### config.mk
export PLATFORM = ihp-sg13g2
export DESIGN_NAME = rtype_control_sequencer
export DESIGN_NICKNAME = d
export VERILOG_FILES = /design/src/rtl/rtype_control_sequencer.sv
export SDC_FILE = /design/constraint.sdc
export NUM_CORES = 1
export LEC_CHECK = 0
export BUFFER_PORTS_ARGS = -buffer_cell sg13g2_buf_2
export CAP_MARGIN = 20
export CORE_UTILIZATION = 30
export DETAILED_ROUTE_END_ITERATION = 12
export GPL_TIMING_DRIVEN = 0
export HOLD_SLACK_MARGIN = 0.08
export PLACE_DENSITY_LB_ADDON = 0.25
export SYNTH_ARGS = -nofsm -noshare
export SYNTH_HDL_FRONTEND = slang
export SYNTH_SLANG_ARGS = --single-unit
### constraint.sdc
create_clock -name clk -period 1.44 [get_ports clk]
set_input_delay 0.072 -clock clk [delete_from_list [all_inputs] [get_ports clk]]
set_output_delay 0.072 -clock clk [all_outputs]
set_load 0.01 [all_outputs]
### src/rtl/rtype_control_sequencer.sv
// Control-step FSM for the bus datapath: fetch, decode, register-to-register ALU
// and mul/div sequencing with one-hot register enables and unit strobes.
module rtype_control_sequencer #(
  parameter int NUM_REGS  = 16,
  parameter int REG_IDX_W = 4,
  parameter int OPCODE_W  = 5,
  parameter int ALU_SEL_W = 4,
  parameter int IR_W      = 32
) (
  input  logic                 clk,
  input  logic                 clr,
  input  logic                 start,
  input  logic                 run,
  input  logic                 mem_ready,
  input  logic [IR_W-1:0]      ir,
  output logic                 PCout,
  output logic                 MARin,
  output logic                 IncPC,
  output logic                 Zin,
  output logic                 Zlowout,
  output logic                 Zhighout,
  output logic                 PCin,
  output logic                 MDRin,
  output logic                 Read,
  output logic                 MDRout,
  output logic                 IRin,
  output logic                 Yin,
  output logic                 HIin,
  output logic                 LOin,
  output logic [NUM_REGS-1:0]  r_in,
  output logic [NUM_REGS-1:0]  r_out,
  output logic [ALU_SEL_W-1:0] ALU_select,
  output logic                 busy,
  output logic                 done,
  output logic                 illegal
);

  typedef enum logic [2:0] {
    S_IDLE, S_T0, S_T1, S_T2, S_T3, S_T4, S_T5, S_T6
  } state_t;

  localparam int RA_HI = IR_W - 1 - OPCODE_W;
  localparam int RB_HI = RA_HI - REG_IDX_W;
  localparam int RC_HI = RB_HI - REG_IDX_W;
  localparam int LO_HI = RC_HI - REG_IDX_W;
  localparam logic [NUM_REGS-1:0] ONE = NUM_REGS'(1);

  state_t state_q, state_d;
  logic [REG_IDX_W-1:0] ra_q, ra_d, rc_q, rc_d;
  logic [ALU_SEL_W-1:0] alu_q, alu_d;
  logic                 md_q, md_d;

  logic [OPCODE_W-1:0]  opc;
  logic [REG_IDX_W-1:0] ra, rb, rc;
  logic                 op_ok, regs_ok, legal, is_md;
  logic [ALU_SEL_W-1:0] alu_code;
  logic                 unused_ir;

  assign opc = ir[IR_W-1 -: OPCODE_W];
  assign ra  = ir[RA_HI -: REG_IDX_W];
  assign rb  = ir[RB_HI -: REG_IDX_W];
  assign rc  = ir[RC_HI -: REG_IDX_W];
  assign unused_ir = ^ir[LO_HI:0];

  assign op_ok   = (opc != '0) && (opc <= OPCODE_W'(15));
  assign regs_ok = (int'(ra) < NUM_REGS) && (int'(rb) < NUM_REGS)
                && (int'(rc) < NUM_REGS);
  assign legal   = op_ok && regs_ok;
  assign is_md   = opc >= OPCODE_W'(14);
  // mul/div codes (1101, 1110) fall out of the same opcode-1 mapping
  assign alu_code = ALU_SEL_W'(opc - OPCODE_W'(1));

  always_ff @(posedge clk or posedge clr) begin
    if (clr) begin
      state_q <= S_IDLE;
      ra_q    <= '0;
      rc_q    <= '0;
      alu_q   <= '0;
      md_q    <= 1'b0;
    end else begin
      state_q <= state_d;
      ra_q    <= ra_d;
      rc_q    <= rc_d;
      alu_q   <= alu_d;
      md_q    <= md_d;
    end
  end

  always_comb begin
    state_d    = state_q;
    ra_d       = ra_q;
    rc_d       = rc_q;
    alu_d      = alu_q;
    md_d       = md_q;
    PCout      = 1'b0;
    MARin      = 1'b0;
    IncPC      = 1'b0;
    Zin        = 1'b0;
    Zlowout    = 1'b0;
    Zhighout   = 1'b0;
    PCin       = 1'b0;
    MDRin      = 1'b0;
    Read       = 1'b0;
    MDRout     = 1'b0;
    IRin       = 1'b0;
    Yin        = 1'b0;
    HIin       = 1'b0;
    LOin       = 1'b0;
    r_in       = '0;
    r_out      = '0;
    ALU_select = '0;
    done       = 1'b0;
    illegal    = 1'b0;
    unique case (state_q)
      S_IDLE: if (start) state_d = S_T0;
      S_T0: begin
        PCout   = 1'b1;
        MARin   = 1'b1;
        IncPC   = 1'b1;
        Zin     = 1'b1;
        state_d = S_T1;
      end
      S_T1: begin
        Zlowout = 1'b1;
        PCin    = 1'b1;
        Read    = 1'b1;
        MDRin   = 1'b1;
        if (mem_ready) state_d = S_T2;
      end
      S_T2: begin
        MDRout  = 1'b1;
        IRin    = 1'b1;
        state_d = S_T3;
      end
      S_T3: begin
        if (legal) begin
          r_out   = ONE << rb;
          Yin     = 1'b1;
          ra_d    = ra;
          rc_d    = rc;
          alu_d   = alu_code;
          md_d    = is_md;
          state_d = S_T4;
        end else begin
          illegal = 1'b1;
          state_d = S_IDLE;
        end
      end
      S_T4: begin
        r_out      = ONE << rc_q;
        ALU_select = alu_q;
        Zin        = 1'b1;
        state_d    = S_T5;
      end
      S_T5: begin
        Zlowout = 1'b1;
        if (md_q) begin
          LOin    = 1'b1;
          state_d = S_T6;
        end else begin
          r_in    = ONE << ra_q;
          done    = 1'b1;
          state_d = run ? S_T0 : S_IDLE;
        end
      end
      S_T6: begin
        Zhighout = 1'b1;
        HIin     = 1'b1;
        done     = 1'b1;
        state_d  = run ? S_T0 : S_IDLE;
      end
    endcase
  end

  assign busy = (state_q != S_IDLE);

endmodule
### ihp-sg13g2_excerpts/config.mk
# Some lines of ihp-sg13g2/config.mk
# A value set with ?= is a default, which the design's own settings replace.
export DONT_USE_CELLS += \
sg13g2_lgcp_1 \
sg13g2_sighold \
sg13g2_slgcp_1 \
sg13g2_dfrbp_2
export IO_PLACER_V ?= Metal2
export IO_PLACER_H ?= Metal3
export CORE_MARGIN ?= 17.5
export PLACE_DENSITY ?= 0.65
export MIN_ROUTING_LAYER    ?= Metal2
export MAX_ROUTING_LAYER    ?= Metal5
### ihp-sg13g2_excerpts/tech.lef
# Some lines of ihp-sg13g2/lef/sg13g2_tech.lef
LAYER Metal1
  TYPE ROUTING ;
  DIRECTION HORIZONTAL ;
  PITCH 0.42 ;
  WIDTH 0.16 ;
END Metal1
LAYER Metal2
  TYPE ROUTING ;
  DIRECTION VERTICAL ;
  PITCH 0.48 ;
  WIDTH 0.20 ;
END Metal2
LAYER Metal3
  TYPE ROUTING ;
  DIRECTION HORIZONTAL ;
  PITCH 0.42 ;
  WIDTH 0.20 ;
END Metal3
LAYER Metal4
  TYPE ROUTING ;
  DIRECTION VERTICAL ;
  PITCH 0.48 ;
  WIDTH 0.20 ;
END Metal4
LAYER Metal5
  TYPE ROUTING ;
  DIRECTION HORIZONTAL ;
  PITCH 0.42 ;
  WIDTH 0.20 ;
END Metal5
# Some lines of ihp-sg13g2/lef/sg13g2_stdcell.lef
SITE CoreSite
  CLASS CORE ;
  SIZE 0.48 BY 3.78 ;
END CoreSite
### ihp-sg13g2_excerpts/setRC.tcl
# Some lines of ihp-sg13g2/setRC.tcl
# Resistance in kohm and capacitance in pF, per um of wire. Final timing uses extracted values instead.
set_layer_rc -layer Metal2 -resistance 2.53519E-03 -capacitance 1.69121E-04
set_layer_rc -layer Metal3 -resistance 1.54329E-03 -capacitance 1.82832E-04
set_layer_rc -layer Metal4 -resistance 6.31424E-04 -capacitance 1.66454E-04
set_layer_rc -layer Metal5 -resistance 6.84051E-04 -capacitance 8.57431E-05
set_wire_rc -signal -resistance 2.07259E-03 -capacitance 1.73072E-04
set_wire_rc -clock -resistance 2.48603E-03 -capacitance 1.44812E-04
### ihp-sg13g2_excerpts/cells.lib
/* Excerpt of the cell library that the flow read, with its values unchanged. It holds, for a
   selection of cell families, the type with the most instances after synthesis of the first run.
   Some cells of the worst setup path after synthesis of the first run are included. Delay tables
   are given for some arcs of that path. Of an arc's conditions, only those that set its delay on
   the path are kept. The other tables are samples, cut to their first index points. Other cells,
   attributes and tables are omitted. */
/* ihp-sg13g2/lib/sg13g2_stdcell_typ_1p20V_25C.lib */
library (sg13g2_stdcell_typ_1p20V_25C) {
  delay_model : table_lookup;
  capacitive_load_unit (1,pf);
  leakage_power_unit : "1pW";
  time_unit : "1ns";
  voltage_unit : "1V";
  nom_temperature : 25;
  nom_voltage : 1.2;
  operating_conditions (sg13g2_stdcell_typ_1p20V_25C) {
    process : 1;
    temperature : 25;
    voltage : 1.2;
  }
  power_lut_template (POWER_7x7ds1) {
    variable_1 : input_transition_time;
    variable_2 : total_output_net_capacitance;
  }
  lu_table_template (TIMING_DELAY_7x7ds1) {
    variable_1 : input_net_transition;
    variable_2 : total_output_net_capacitance;
  }
  power_lut_template (passive_POWER_7x1ds1) {
    variable_1 : input_transition_time;
  }
  cell (sg13g2_and2_1) {
    area : 9.072;
    cell_leakage_power : 137.61;
    pin (X) {
      direction : "output";
      function : "(A*B)";
    }
    pin (A) {
      direction : "input";
      capacitance : 0.00254256;
    }
    pin (B) {
      direction : "input";
      capacitance : 0.00253612;
    }
  }
  cell (sg13g2_dfrbpq_1) {
    area : 48.9888;
    cell_leakage_power : 510.516;
    pin (Q) {
      direction : "output";
      function : "IQ";
      timing () {
        related_pin : "CLK";
        timing_sense : non_unate;
        timing_type : rising_edge;
        cell_fall (TIMING_DELAY_7x7ds1) {
          index_1 ("0.0186, 0.0966, 0.174, 0.3294, 0.6408, 1.263, 2.5074");
          index_2 ("0.001, 0.0234, 0.039, 0.0648, 0.108, 0.18, 0.3");
          values ( \
            "0.154285, 0.209118, 0.243731, 0.300859, 0.396453, 0.555453, 0.820278", \
            "0.191894, 0.246853, 0.281603, 0.338701, 0.434144, 0.593605, 0.857955", \
            "0.217177, 0.272107, 0.306819, 0.363899, 0.459339, 0.618299, 0.883161", \
            "0.253708, 0.308658, 0.343414, 0.400468, 0.495945, 0.654813, 0.919667", \
            "0.304544, 0.359502, 0.394272, 0.451322, 0.546755, 0.705678, 0.97054", \
            "0.373717, 0.428682, 0.463415, 0.520528, 0.615938, 0.774976, 1.03977", \
            "0.460282, 0.51517, 0.549932, 0.607023, 0.702482, 0.861511, 1.12629" \
          );
        }
      }
    }
    pin (CLK) {
      direction : "input";
      capacitance : 0.00276968;
      internal_power () {
        rise_power (passive_POWER_7x1ds1) {
          index_1 ("0.0186, 0.0966");
          values ( \
            "0.0110468, 0.0106605" \
          );
        }
      }
    }
    pin (D) {
      direction : "input";
      capacitance : 0.00141962;
    }
    pin (RESET_B) {
      direction : "input";
      capacitance : 0.00508666;
    }
    ff (IQ,IQN) {
      clear : "RESET_B'";
      clocked_on : "CLK";
      next_state : "D";
    }
  }
  cell (sg13g2_mux2_1) {
    area : 18.144;
    pin (X) {
      direction : "output";
      function : "(!S*A0)+(S*A1)";
      timing () {
        related_pin : "S";
        timing_sense : negative_unate;
        timing_type : combinational;
        when : "(A0 * !A1)";
        cell_fall (TIMING_DELAY_7x7ds1) {
          index_1 ("0.0186, 0.0966, 0.174, 0.3294, 0.6408, 1.263, 2.5074");
          index_2 ("0.001, 0.0234, 0.039, 0.0648, 0.108, 0.18, 0.3");
          values ( \
            "0.138607, 0.204684, 0.240811, 0.299048, 0.395457, 0.555442, 0.821987", \
            "0.171992, 0.237997, 0.274246, 0.332492, 0.428918, 0.58914, 0.855724", \
            "0.193266, 0.259153, 0.295551, 0.353757, 0.450214, 0.610351, 0.876965", \
            "0.223782, 0.289763, 0.326061, 0.384371, 0.480781, 0.640974, 0.90745", \
            "0.268417, 0.334422, 0.370815, 0.429111, 0.525507, 0.685743, 0.952196", \
            "0.330238, 0.396961, 0.433315, 0.491585, 0.588106, 0.748273, 1.01484", \
            "0.412935, 0.481315, 0.517845, 0.576458, 0.672935, 0.833431, 1.0999" \
          );
        }
      }
    }
    pin (A0) {
      direction : "input";
      capacitance : 0.00278055;
    }
    pin (A1) {
      direction : "input";
      capacitance : 0.00288461;
    }
    pin (S) {
      direction : "input";
      capacitance : 0.00505031;
    }
  }
  cell (sg13g2_nand3_1) {
    area : 9.072;
    pin (Y) {
      direction : "output";
      function : "!(A*B*C)";
      timing () {
        related_pin : "B";
        timing_sense : negative_unate;
        timing_type : combinational;
        cell_fall (TIMING_DELAY_7x7ds1) {
          index_1 ("0.0186, 0.0966, 0.174, 0.3294, 0.6408, 1.263, 2.5074");
          index_2 ("0.001, 0.0234, 0.039, 0.0648, 0.108, 0.18, 0.3");
          values ( \
            "0.0533148, 0.188643, 0.281644, 0.435409, 0.692412, 1.12095, 1.83511", \
            "0.0793009, 0.223065, 0.316535, 0.470481, 0.727995, 1.15692, 1.87092", \
            "0.0964369, 0.254611, 0.349713, 0.504202, 0.761771, 1.19054, 1.9057", \
            "0.119542, 0.308527, 0.411013, 0.569884, 0.82877, 1.25777, 1.97299", \
            "0.151558, 0.395689, 0.514605, 0.689952, 0.960926, 1.39386, 2.10871", \
            "0.19783, 0.52577, 0.675432, 0.886294, 1.19177, 1.65365, 2.38264", \
            "0.268195, 0.709684, 0.911292, 1.18024, 1.55747, 2.09096, 2.88425" \
          );
        }
      }
    }
    pin (A) {
      direction : "input";
      capacitance : 0.00287977;
    }
    pin (B) {
      direction : "input";
      capacitance : 0.00300949;
    }
    pin (C) {
      direction : "input";
      capacitance : 0.00297917;
    }
  }
  cell (sg13g2_nand4_1) {
    area : 10.8864;
    cell_leakage_power : 91.5718;
    pin (Y) {
      direction : "output";
      function : "!(A*B*C*D)";
      internal_power () {
        related_pin : "D";
        rise_power (POWER_7x7ds1) {
          index_1 ("0.0186, 0.0966");
          index_2 ("0.001, 0.0234");
          values ( \
            "0.00263713, 0.00259477", \
            "0.00240867, 0.00250077" \
          );
        }
      }
    }
    pin (A) {
      direction : "input";
      capacitance : 0.00287103;
    }
    pin (B) {
      direction : "input";
      capacitance : 0.00301034;
    }
    pin (C) {
      direction : "input";
      capacitance : 0.00302907;
    }
    pin (D) {
      direction : "input";
      capacitance : 0.00299934;
    }
  }
  cell (sg13g2_o21ai_1) {
    area : 9.072;
    cell_leakage_power : 126.64;
    pin (Y) {
      direction : "output";
      function : "!((A1+A2)*B1)";
    }
    pin (A1) {
      direction : "input";
      capacitance : 0.00337155;
    }
    pin (A2) {
      direction : "input";
      capacitance : 0.0033406;
    }
    pin (B1) {
      direction : "input";
      capacitance : 0.00320963;
    }
  }
}
### Yosys cells after proc, flatten, opt, wreduce, memory -nomap -nowiden

Cells that the tools add are included.

| cells by class | value |
|---|---|
| add/sub/neg operators | 1 |
| multipliers | 0 |
| divide/modulo/power cells | 0 |
| magnitude comparators | 2 |
| equal/unequal tests | 9 |
| shift-type cells | 3 |
| mux-type cells | 25 |
| bitwise gates (word level) | 0 |
| reduce and logical (&&, ||, !) cells | 8 |

Operators with widths:

| cell | count |
|---|---|
| $mux 16 | 3 |
| $shl 1x4->16 const A | 3 |
| $pmux 16 s2 | 1 |
| $pmux 3 s8 | 1 |
| $mux 1 | 14 |
| $eq 3x3->1 const B | 4 |
| $mux 3 | 4 |
| $eq 3x2->1 const B | 2 |
| $ge 5x4->1 const B | 1 |
| $le 5x4->1 const B | 1 |
| $reduce_bool 5->1 | 1 |
| $mux 4 | 1 |
| $ne 2x2->1 const B | 2 |
| $reduce_and 2->1 | 2 |
| $reduce_or 2->1 | 2 |
| $sub 4x1->4 const B | 1 |
| $eq 3x1->1 const B | 1 |
| $logic_not 3->1 | 1 |
| $reduce_bool 3->1 | 1 |
| $pmux 1 s2 | 1 |
| $logic_and 1x1->1 | 1 |

| storage, ports and cells | value |
|---|---|
| register bits after elaboration | 16 |
| latch bits | 0 |
| memory bits (writable) | 0 |
| bits in read-only memories | 0 |
| bits of input ports | 37 |
| output and inout port bits | 53 |
| memories kept | 0 |

### Depth between registers and ports, before layout

Gate-level depths: netlist of the first run.

| depth | value |
|---|---|
| depth after elaboration | 4 |
| mapped depth | 6 |
| mapped depth without buffers | 4 |

### Worst setup path after synthesis of the first run

OpenSTA, ideal clock, no wires.

| path | value |
|---|---|
| path type | register to register |
| from | register state_q[1] |
| to | register rc_q[2] |
| setup time | 122 ps |
| data arrival time | 896 ps |
| required time | 1318 ps |
| slack | 422 ps |
| cell stages (with the launch flop) | 7 |
| clock period less this slack | 1018 ps |
| path through | dfrbpq_1 > buf_8 > nor2_2 > nand3_1 > inv_2 > buf_8 > mux2_1 |

| on the way | value |
|---|---|
| word-level cells in the longest chain between the ends | 2 |

RTL lines:

| item | RTL line | source |
|---|---|---|
| start, declared | 48 | `state_t state_q, state_d;` |
| start signal, assigned | 81 | `state_q <= state_d;` |
| $eq 3x3->1 | 114 | `unique case (state_q)` |
| $reduce_and 2->1 (no line) | - |  |
| end signal, assigned | 83 | `rc_q <= rc_d;` |
| end, declared | 49 | `logic [REG_IDX_W-1:0] ra_q, ra_d, rc_q, rc_d;` |

Every way passes these cells.
A chain may end at the register's enable or synchronous reset.

### Worst setup path in the final report of the first run

| path | value |
|---|---|
| from | register state_q[1] |
| to | output port r_out[8] |

| on the way | value |
|---|---|
| word-level cells in the longest chain between the ends | 2 |

RTL lines:

| item | RTL line | source |
|---|---|---|
| $eq 3x3->1 | 114 |  |
| $pmux 16 s2 * | 114 |  |
| end, declared | 31 | `output logic [NUM_REGS-1:0] r_out,` |

Every way passes the cells marked *; elsewhere a longest branch is shown, timed or not.

### Use of the excerpt's cells after synthesis of the first run

Instances and area:

| library cell | count | area of all instances (µm²) |
|---|---|---|
| nand4_1 | 22 | 239.5 |
| o21ai_1 | 21 | 190.5 |
| and2_1 | 20 | 181.4 |
| dfrbpq_1 | 16 | 783.8 |
| mux2_1 | 11 | 199.6 |
| nand3_1 | 4 | 36.3 |
| other types (20) | 77 | 691.3 |
| total | 171 | 2322.4 |

### Slew, load and delay along the worst setup path after synthesis of the first run

OpenSTA, ideal clock, no wires.

| launch | value |
|---|---|
| path type | register to register |
| launch clock arrival | 0.0000 ns |

Arcs:

| library cell | pins | transitions | input transition (ns) | fanout | load capacitance (pF) | arc delay (ns) |
|---|---|---|---|---|---|---|
| dfrbpq_1 | CLK to Q | rise to fall | 0.0000 | 1 | 0.0084 | 0.1635 |
| buf_8 | A to X | fall to fall | 0.0358 | 8 | 0.0263 | 0.0802 |
| nor2_2 | B to Y | fall to rise | 0.0260 | 10 | 0.0300 | 0.1218 |
| nand3_1 | B to Y | rise to fall | 0.1413 | 4 | 0.0164 | 0.1939 |
| inv_2 | A to Y | fall to rise | 0.1649 | 3 | 0.0189 | 0.0857 |
| buf_8 | A to X | rise to rise | 0.0698 | 10 | 0.0527 | 0.1012 |
| mux2_1 | S to X | rise to fall | 0.0413 | 1 | 0.0014 | 0.1496 |

| end of the path | value |
|---|---|
| data arrival time | 0.8958 ns |
| required time | 1.3179 ns |
| slack | 0.4221 ns |

==> results of run 1 <==
[flip-flops by register name, summed over array words and instances (netlist names)]
| signal | count |
|---|---|
| md_q | 1 |
| state_q | 3 |
| alu_q | 4 |
| ra_q | 4 |
| rc_q | 4 |
[where the power goes]
group | total (mW) | internal (mW) | switching (mW)
Clock | 0.225 | 0.127 | 0.0977
Sequential | 1.01 | 0.894 | 0.118
Combinational | 0.990 | 0.476 | 0.514
Total | 2.23 | 1.50 | 0.730
[final cells by class]
type	instances	area share (%)
Buffer	13	3.91
Multi-Input combinational cell	132	41.9
Sequential cell	16	24.1
Timing Repair Buffer	91	26.1
Clock buffer	5	2.24
Inverter	10	1.73
[placed cells by master, fill, tap and decap left out, drive strengths merged]
| cell type | n |
|---|---|
| and4 | 2 |
| inv | 10 |
| buf | 106 |
| a221oi | 1 |
| or4 | 1 |
| and2 | 20 |
| nand3 | 4 |
| o21ai | 21 |
| xnor2 | 1 |
| nor3 | 2 |
| nor2 | 12 |
| nand2 | 5 |
| or3 | 1 |
| or2 | 1 |
| mux2 | 11 |
| dlygate4sd3 | 3 |
| a21oi | 1 |
| nor4 | 2 |
| nand4 | 22 |
| nand2b | 9 |
| dfrbpq | 16 |
| nor2b | 14 |
| and3 | 2 |
[kinds of logic (layout without fill, tap and decap cells)]
kind of cell           count (synthesis)  in the layout
flip-flops                            16             16
multiplexers                          11             11
AO/OA/AOI/OAI                         23             23
buffers and inverters                 23            119
AND/OR/NAND/NOR                       97             97
XOR/XNOR                               1              1
[metal layers]
layer | routed length [um] | up-vias | global-route usage (%) | part of all wire, %
Metal2 | 3450 | 614 | 13.6 | 55
Metal4 | 48 | 0 | 0 | 0.77
Metal3 | 2770 | 17 | 9.17 | 44
Metal1 | - | 803 | - | -
Metal5 | 0 | - | 0 | 0
[worst max path at each step]
| stage | from | to | slack (ns) | cells after the start |
|---|---|---|---|---|
| 5_1_grt | state_q[0]$_DFFE_PP0P_ | rc_q[1]$_DFFE_PP0P_ | 0.03 | 7 |
| 3_3_place_gp | state_q[0]$_DFFE_PP0P_ | ra_q[1]$_DFFE_PP0P_ | 0.20 | 5 |
| 3_5_place_dp | state_q[1]$_DFFE_PP0P_ | ra_q[1]$_DFFE_PP0P_ | -0.10 | 8 |
| 6_report | state_q[1]$_DFFE_PP0P_ | r_out[8] | 0.13 | 6 |
| 4_1_cts | ir[30] | ra_q[1]$_DFFE_PP0P_ | 0.05 | 9 |
| 2_1_floorplan | state_q[1]$_DFFE_PP0P_ | rc_q[2]$_DFFE_PP0P_ | 0.42 | 6 |
[worst max-delay path, delay by kind of cell, from the launching register on]
kind / cells / cell delay, ns
flops: 1 / 0.18
compound gates: 1 / 0.15
simple gates: 2 / 0.35
buf+inv: 3 / 0.38
[repair_timing]
item | CTS | global route
endpoints found under the setup margin | 14 | 18
gates resized for setup | 1 | 2
setup buffers | 1 | 3
endpoints found under the hold margin | 2 | 2
hold buffers | 1 | 2
pin swaps | 1 | 3
[through the flow]
stage,hold WS [ns],power (mW)
final,0.0832,2.23
after global routing,0.0810,2.38
after CTS,0.0815,2.23
after detailed placement,0.264,1.99
after global placement,0.261,1.94
after floorplan,0.173,1.64
==> out/metrics.yaml, run 1 <==
hold_depth: 2
setup_viol_count_final: 0
min_period_over_period_pct: 91.3
synth-compound-area-share_pct: 9.22
seqCellArea_um2: 784
synthTopCellsByCount: "nand4_1 (22), o21ai_1 (21), and2_1 (20), dfrbpq_1 (16), nor2b_1 (13)"
cp.arrival_ns: 1.24
fin_nets: 306
syn_area_um2: 2320
numCtsBuffers: 5
die_area_um2: 15100
overflow: 0
track_usage_pct: 5.55
worstPathRequired_ns: 1.37
synth-simple-area-share_pct: 39.9
synth_seq_cells: 16
tritoncts: "built"
viasPerCell: 5.37
die_width_um: 123
slew_viol_final: 0
drc: 0
worstReg2RegEnd: "rc_q[1]$_DFFE_PP0P_"
via_count: 1434
final_hold_viol_count: 0
tap_cells: 0
layout.cells.non_filler: 267
worst_clock_skew_ns: 0.00413
synth_ff_type: "dfrbpq_1"
place_congestion: 0.531
worstSetupPathType: "reg -> out"
place_hpwl_um: 5300
numPortBuffers: 74
fmax_mhz: 761
worst_pin_slew_ns: 0.326
area_delta_synth_final_pct: 39.8
n_antenna_cell: 0
synthTopCellsByArea: "dfrbpq_1 (34%), nand4_1 (10%), mux2_1 (8.6%)"
core_um2: 7260
grt_pass1_wl_um: 9750
critPathLaunchType: "flip-flop"
leakage_nw: 265
routed_wl_um: 6270
synth-warning-count: 1
clockRootBuffer: "buf_4"
grt_antenna_before_repair: 0
filler_cell_count: 481
netlist.area_leader.share_pct: 33.8
cp_slowest_stage_delay_ns: 0.28
ioPinCount: 90
ir_drop_mv: 5.27
rsz0062_at_grt: "false"
placedCellCount: 255
final.min_clock_period_ns: 1.31
htreeDepth: 2
cp_max_fo: 8
worst_path_max_delay_cell: "nand4_1"
stdcell_area_um2: 3250
initial_core_util_pct: 32.0
wl_per_cell_um: 23.5
firstDrtPassIters: 4
r2r_cells: 8
maxSlewHeadroom_pct: 87.0
antenna_left: 0
muxShareOfSynthArea_pct: 8.59
power_density_nw_per_um2: 686
grt_pass1_vias: 1497
multi_input_area_um2: 1360
fanout_violations: 0
drtIter0Drc: 77
worstPathCellList: "buf_8, nor2_2, buf_1, nand4_1, o21ai_1, buf_2"
synth_comb_area_leader: "simple AND/OR/NAND/NOR gates"
synth.most_common_cell: "nand4_1"
status: "finished clean"
syn_area_per_cell_um2: 13.6
hold_end: "ra_q[0]$_DFFE_PP0P_"
dpl_cell_area_um2: 3070
synthXorXnorAreaFrac_pct: 0.625
r2r_slack_ns: 0.15
yosysSeqAreaShare_pct: 33.8
clock_latency_ns: 0.18
cts.reportedPaths.clkPinSlew_ns: 0.04
cts_buffer_depth: 2
synth_fp_nets: 208
dp_slack_ns: -0.102
die_h_um: 123
min_from: "ir[23]"
drive_gt1_share_pct: 33.7
utilization_pct: 44.7
hp-class: "in -> reg"
rr_startpoint: "state_q[1]$_DFFE_PP0P_"
setup_ws_ns: 0.125
synth.distinct_cells: 26
netlist_instances: 171
drv_cap: 0
clock-sinks: 16
setup_tns_ns: 0
grt_max_degree: 9
core.rowCount: 22
critPathCaptureType: "primary output"
synth_area_leader_cell: "dfrbpq_1"
No activity file was read; power rests on OpenSTA's default activity.
==> run 2: changes to the inputs <==
--- a/config.mk
+++ b/config.mk
@@ -11,7 +11,7 @@
 export DETAILED_ROUTE_END_ITERATION = 12
 export GPL_TIMING_DRIVEN = 0
 export HOLD_SLACK_MARGIN = 0.08
-export PLACE_DENSITY_LB_ADDON = 0.25
+export PLACE_DENSITY = 0.65
 export SYNTH_ARGS = -nofsm -noshare
 export SYNTH_HDL_FRONTEND = slang
 export SYNTH_SLANG_ARGS = --single-unit
==> run 2 against run 1 <==
Effect of this change: non-clock buffer count up 4; count of clock-buffer cells in the layout unchanged; clock power about the same; critical path type unchanged; core utilization up 1.0 points; combinational power about the same; highest routed layer is now Metal5; die area unchanged; routed wire length up 2.1%; via count up 3.1%; first-iteration DRC count up 49%; clock skew down 0.0028 ns.
==> out/metrics.yaml, run 2 (synthesized netlist as in run 1, its figures left out) <==
status: "finished clean"
dr_wl_metal3_um: 2830  # +2.4%
wl_metal4_um: 59  # +23%
place_congestion: 0.535  # +0.85%
worst_path_max_delay_cell: "dfrbpq_1"
final_cell_mix: "buf_2 (76), nand4_1 (22), o21ai_1 (21)"
finalPower_mw: 2.25  # +1.2%
power_density_nw_per_um2: 679  # -1.1%
initial_core_util_pct: 32.0  # unchanged
setup_viol_count_final: 0  # unchanged
drc: 0  # unchanged
dp_slack_ns: -0.0900  # +0.0122 ns
grt_max_degree: 9  # unchanged
placedCellCount: 255  # unchanged
hp-class: "in -> reg"
fmax_mhz: 756  # -0.53%
slew_viol_final: 0  # unchanged
via_count: 1479  # +3.1%
track_usage_pct: 5.89  # +0.34 points
area_delta_synth_final_pct: 43.0
drtIter0Drc: 115  # +49%
firstDrtPassIters: 4  # unchanged
ioPinCount: 90  # unchanged
whs_ns: 0.0791  # -0.00417 ns
die_h_um: 123  # unchanged
clock_latency_ns: 0.18  # about the same
core_um2: 7260  # unchanged
htreeDepth: 2  # unchanged
wl_per_cell_um: 23.6  # +0.55%
grt_antenna_before_repair: 0  # unchanged
final_common_cell: "buf_2"
grt_pass1_vias: 1563  # +4.4%
largestRegisters: "alu_q x4, ra_q x4, rc_q x4"
worst_clock_skew_ns: 0.00128  # -0.00284 ns
critPathBufInv: 6  # +3
critPathLaunchType: "flip-flop"
wl_metal2_um: 3500  # +1.4%
critical-path-top-delay-family: "buffers and inverters"
rsz0062_at_grt: "false"
die_area_um2: 15100  # unchanged
stdcell_area_um2: 3320  # +2.3%
antenna_left: 0  # unchanged
worstSetupPathType: "reg -> out"
clock-sinks: 16  # unchanged
worstPathRequired_ns: 1.37  # about the same
critPathCaptureType: "primary output"
leakage_nw: 261  # -1.3%
drv_cap: 0  # unchanged
routed_wl_um: 6400  # +2.1%
min_period_over_period_pct: 91.8  # +0.49 points
fin_nets: 310  # +1.3%
cp_slowest_stage_delay_ns: 0.18  # -0.10 ns
n_antenna_cell: 0  # unchanged
cts.reportedPaths.clkPinSlew_ns: 0.04  # about the same
dpl_cell_area_um2: 3070  # unchanged
viasPerCell: 5.46  # +1.6%
final.min_clock_period_ns: 1.32  # +0.00706 ns
cts_buffer_depth: 2  # unchanged
tritoncts: "built"
clockRootBuffer: "buf_4"
final_hold_viol_count: 0  # unchanged
tap_cells: 0  # unchanged
core.rowCount: 22  # unchanged
overflow: 0  # unchanged
fanout_violations: 0  # unchanged
drive_gt1_share_pct: 32.8  # -0.87 points
layout.cells.non_filler: 271  # +1.5%
grt_pass1_wl_um: 10100  # +3.8%
ir_drop_mv: 5.51  # +4.5%
place_hpwl_um: 5360  # +1.1%
worst_pin_slew_ns: 0.348  # +0.0222 ns
die_width_um: 123  # unchanged
setup_ws_ns: 0.118  # -0.00706 ns
numPortBuffers: 74  # unchanged
maxSlewHeadroom_pct: 86.1  # -0.89 points
cp_max_fo: 8  # unchanged
cp.arrival_ns: 1.25  # about the same
numCtsBuffers: 5  # unchanged
worstPathCellList: "buf_8, nor2_2, buf_4, nand3_1, inv_2, buf_8, buf_2, buf_2"
[run 2: cell types whose count changed in the layout (fill, tap and decap cells not counted)]
| cell | change |
|---|---|
| dlygate4sd3_1 | +6 |
| buf_1 | -1 |
| buf_4 | -1 |
[run 2: worst paths after layout]
path / startpoint / endpoint / slack, ns / cells after the start
setup / recovery: state_q[1]$_DFFE_PP0P_ / Yin / 0.12 / 8
hold reg to reg: alu_q[2]$_DFFE_PP0P_ / alu_q[2]$_DFFE_PP0P_ / 0.29 / 2
min in group asynchronous: clr / state_q[2]$_DFFE_PP0P_ / 0.11 / 2
hold / removal: ir[30] / alu_q[3]$_DFFE_PP0P_ / 0.08 / 3
max in group asynchronous: clr / ra_q[0]$_DFFE_PP0P_ / 0.77 / 4
setup reg to reg: state_q[1]$_DFFE_PP0P_ / ra_q[0]$_DFFE_PP0P_ / 0.19 / 8
[run 2: metrics by stage]
step	utilization (%)	TNS, ns
2_1_floorplan	-	0
3_3_place_gp	41.2	0
3_5_place_dp	42.2	-0.434
4_1_cts	45.2	0
5_1_grt	45.7	0
6_report	45.7	0
[run 2: timing repair]
action	4_1_cts	5_1_grt
cloned	0	0
hold buffers	8	1
setup endpoints to repair	12	13
pin swaps	1	1
endpoints found under the hold margin	8	1
setup buffers	1	1
resized for setup	2	3
[run 2: power by group]
group	internal [mW]	switching, mW
combinational	0.493	0.523
clock	0.127	0.0970
sequential	0.894	0.120
[run 2: final cells by class]
class,instances,area (um2)
fillers,476,3940
inverters,10,56.2
clock buffers,5,72.6
multi-input cells,132,1360
repair buffers,95,924
flip-flops and latches,16,784
plain buffers,13,127
[run 2: routing by layer]
layer   track usage, %  part of all wire, %
Metal5               0                0.031
Metal3            9.14                   44
Metal4               0                 0.92
Metal2            15.2                   55
[run 2: tightest hold or removal path, delay by kind of cell]
| kind | cells | cell delay, ns |
|---|---|---|
| buffers and inverters | 1 | 0.06 |
| and+or+nand+nor | 1 | 0.05 |
| AOI/OAI and AO/OA | 1 | 0.04 |
==> run 3: changes to the inputs <==
--- a/config.mk
+++ b/config.mk
@@ -11,7 +11,7 @@
 export DETAILED_ROUTE_END_ITERATION = 12
 export GPL_TIMING_DRIVEN = 0
 export HOLD_SLACK_MARGIN = 0.08
-export PLACE_DENSITY = 0.65
+export PLACE_DENSITY = 0.61
 export SYNTH_ARGS = -nofsm -noshare
 export SYNTH_HDL_FRONTEND = slang
 export SYNTH_SLANG_ARGS = --single-unit
==> run 3 against run 2 <==
Effect of this change: power about the same; sequential cell count unchanged; non-clock buffer count decreased by 2; via count decreased by 1.4%; first-iteration DRC count decreased by 29%; critical path depth decreased by 1; cell count decreased by 0.74%; die area unchanged; worst setup slack improved by 0.014 ns; routed wire length decreased by 0.84%; largest cell class unchanged.
==> out/metrics.yaml, run 3 (synthesized netlist as in run 1, its figures left out) <==
worstPathCellList: "nor2_2, buf_4, nand3_1, inv_2, buf_8, buf_4, buf_2"
critPathLaunchType: "flip-flop"
routed_wl_um: 6350  # -0.84%
initial_core_util_pct: 32.0  # unchanged
seqCellArea_um2: 784  # unchanged
htreeDepth: 2  # unchanged
final_cell_mix: "buf_2 (75), nand4_1 (22), o21ai_1 (21)"
filler_cell_count: 472  # -0.84%
clockRootBuffer: "buf_4"
maxSlewHeadroom_pct: 87.1  # +0.95 points
drtIter0Drc: 82  # -29%
slew_viol_final: 0  # unchanged
cp.arrival_ns: 1.24  # about the same
worst_path_most_repeated_cell: "buf_4"
track_usage_pct: 5.93  # +0.040 points
min_period_over_period_pct: 90.8  # -0.99 points
grt_antenna_before_repair: 0  # unchanged
worst_path_max_delay_cell: "dfrbpq_1"
n_antenna_cell: 0  # unchanged
core.rowCount: 22  # unchanged
cp_slowest_stage_delay_ns: 0.23  # +0.05 ns
ir_drop_mv: 6.31  # +15%
fmax_mhz: 765  # +1.1%
critical-path-top-delay-family: "buffers and inverters"
firstDrtPassIters: 4  # unchanged
grt_pass1_wl_um: 10200  # +0.43%
grt_max_degree: 9  # unchanged
die_width_um: 123  # unchanged
via_count: 1458  # -1.4%
drc: 0  # unchanged
clock-sinks: 16  # unchanged
multi_input_area_um2: 1360  # unchanged
largestRegisters: "alu_q x4, ra_q x4, rc_q x4"
status: "finished clean"
cts_buffer_depth: 2  # unchanged
fanout_violations: 0  # unchanged
critPathBufInv: 5  # -1
final.min_clock_period_ns: 1.31  # -0.0142 ns
final_hold_viol_count: 0  # unchanged
ioPinCount: 90  # unchanged
cp_max_fo: 8  # unchanged
viasPerCell: 5.42  # -0.69%
worstPathRequired_ns: 1.37  # about the same
drv_cap: 0  # unchanged
whs_ns: 0.101  # +0.0224 ns
place_hpwl_um: 5280  # -1.5%
numPortBuffers: 74  # unchanged
area_delta_synth_final_pct: 42.3
tritoncts: "built"
leakage_nw: 265  # +1.3%
power_density_nw_per_um2: 682  # +0.48%
final_common_cell: "buf_2"
die_h_um: 123  # unchanged
fin_nets: 308  # -0.65%
setup_viol_count_final: 0  # unchanged
place_congestion: 0.541  # +1.1%
dp_slack_ns: -0.139  # -0.0495 ns
drive_gt1_share_pct: 32.7  # -0.13 points
hp-class: "in -> reg"
worst_pin_slew_ns: 0.324  # -0.0239 ns
critPathCaptureType: "primary output"
cts.reportedPaths.clkPinSlew_ns: 0.04  # about the same
tap_cells: 0  # unchanged
antenna_left: 0  # unchanged
clock_latency_ns: 0.18  # about the same
overflow: 0  # unchanged
numCtsBuffers: 5  # unchanged
die_area_um2: 15100  # unchanged
grt_pass1_vias: 1570  # +0.45%
worst_clock_skew_ns: 0.00166  # +0.000376 ns
core_um2: 7260  # unchanged
setup_ws_ns: 0.132  # +0.0142 ns
rsz0062_at_grt: "false"
r2r_slack_ns: 0.21  # +0.02 ns
worstSetupPathType: "reg -> out"
wl_per_cell_um: 23.6  # -0.11%
[run 3: worst paths after layout]
path / start / endpoint / cells after the start
worst min-delay path: run / state_q[0]$_DFFE_PP0P_ / 3
worst max-delay path: state_q[0]$_DFFE_PP0P_ / Yin / 7
worst min register to register: alu_q[2]$_DFFE_PP0P_ / alu_q[2]$_DFFE_PP0P_ / 2
min in group asynchronous: clr / rc_q[3]$_DFFE_PP0P_ / 3
max in group asynchronous: clr / ra_q[2]$_DFFE_PP0P_ / 3
worst max register to register: state_q[0]$_DFFE_PP0P_ / ra_q[0]$_DFFE_PP0P_ / 7
[run 3: through the flow]
| step | TNS (ns) | std cells | util, % | instance area [um2] | power [mW] |
|---|---|---|---|---|---|
| detailed placement | -0.876 | 255 | 42.2 | 3070 | 2.00 |
| CTS | 0 | 270 | 45.4 | 3300 | 2.26 |
| finish | 0 | 269 | 45.5 | 3310 | 2.25 |
| global route | 0 | 269 | 45.5 | 3310 | 2.41 |
| floorplan | 0 | 171 | - | 2320 | 1.64 |
| global placement | 0 | 245 | 41.2 | 2990 | 1.94 |
[run 3: repair_timing]
action                     CTS  global route
setup buffers                1             0
resized for setup            3             3
gates cloned                 0             0
pin swaps                    1             1
setup endpoints to repair   10             9
hold endpoints to repair    10             0
hold buffers                 9             0
[run 3: metal layers]
layer   wire, um  global-route usage, %  vias to the layer above
Metal5         0                      0                        -
Metal4        75                      0                        0
Metal3      2970                   10.1                       14
Metal2      3300                   14.1                      638
Metal1         -                      -                      806
[run 3: where the power goes]
group	internal (mW)	switching (mW)	total (mW)
clock network	0.127	0.102	0.229
registers	0.894	0.115	1.01
logic	0.494	0.521	1.02
[run 3: final cells by class]
type	instances	share of cell area, %
plain buffers	12	3.62
clock buffers	5	2.20
inverters	10	1.70
multi-input cells	132	41.1
flip-flops and latches	16	23.7
repair buffers	94	27.7
[run 3: tightest hold or removal path, cell delays in order]
cell	delay, ns
buf_2	0.05
o21ai_1	0.06
nand3_1	0.04
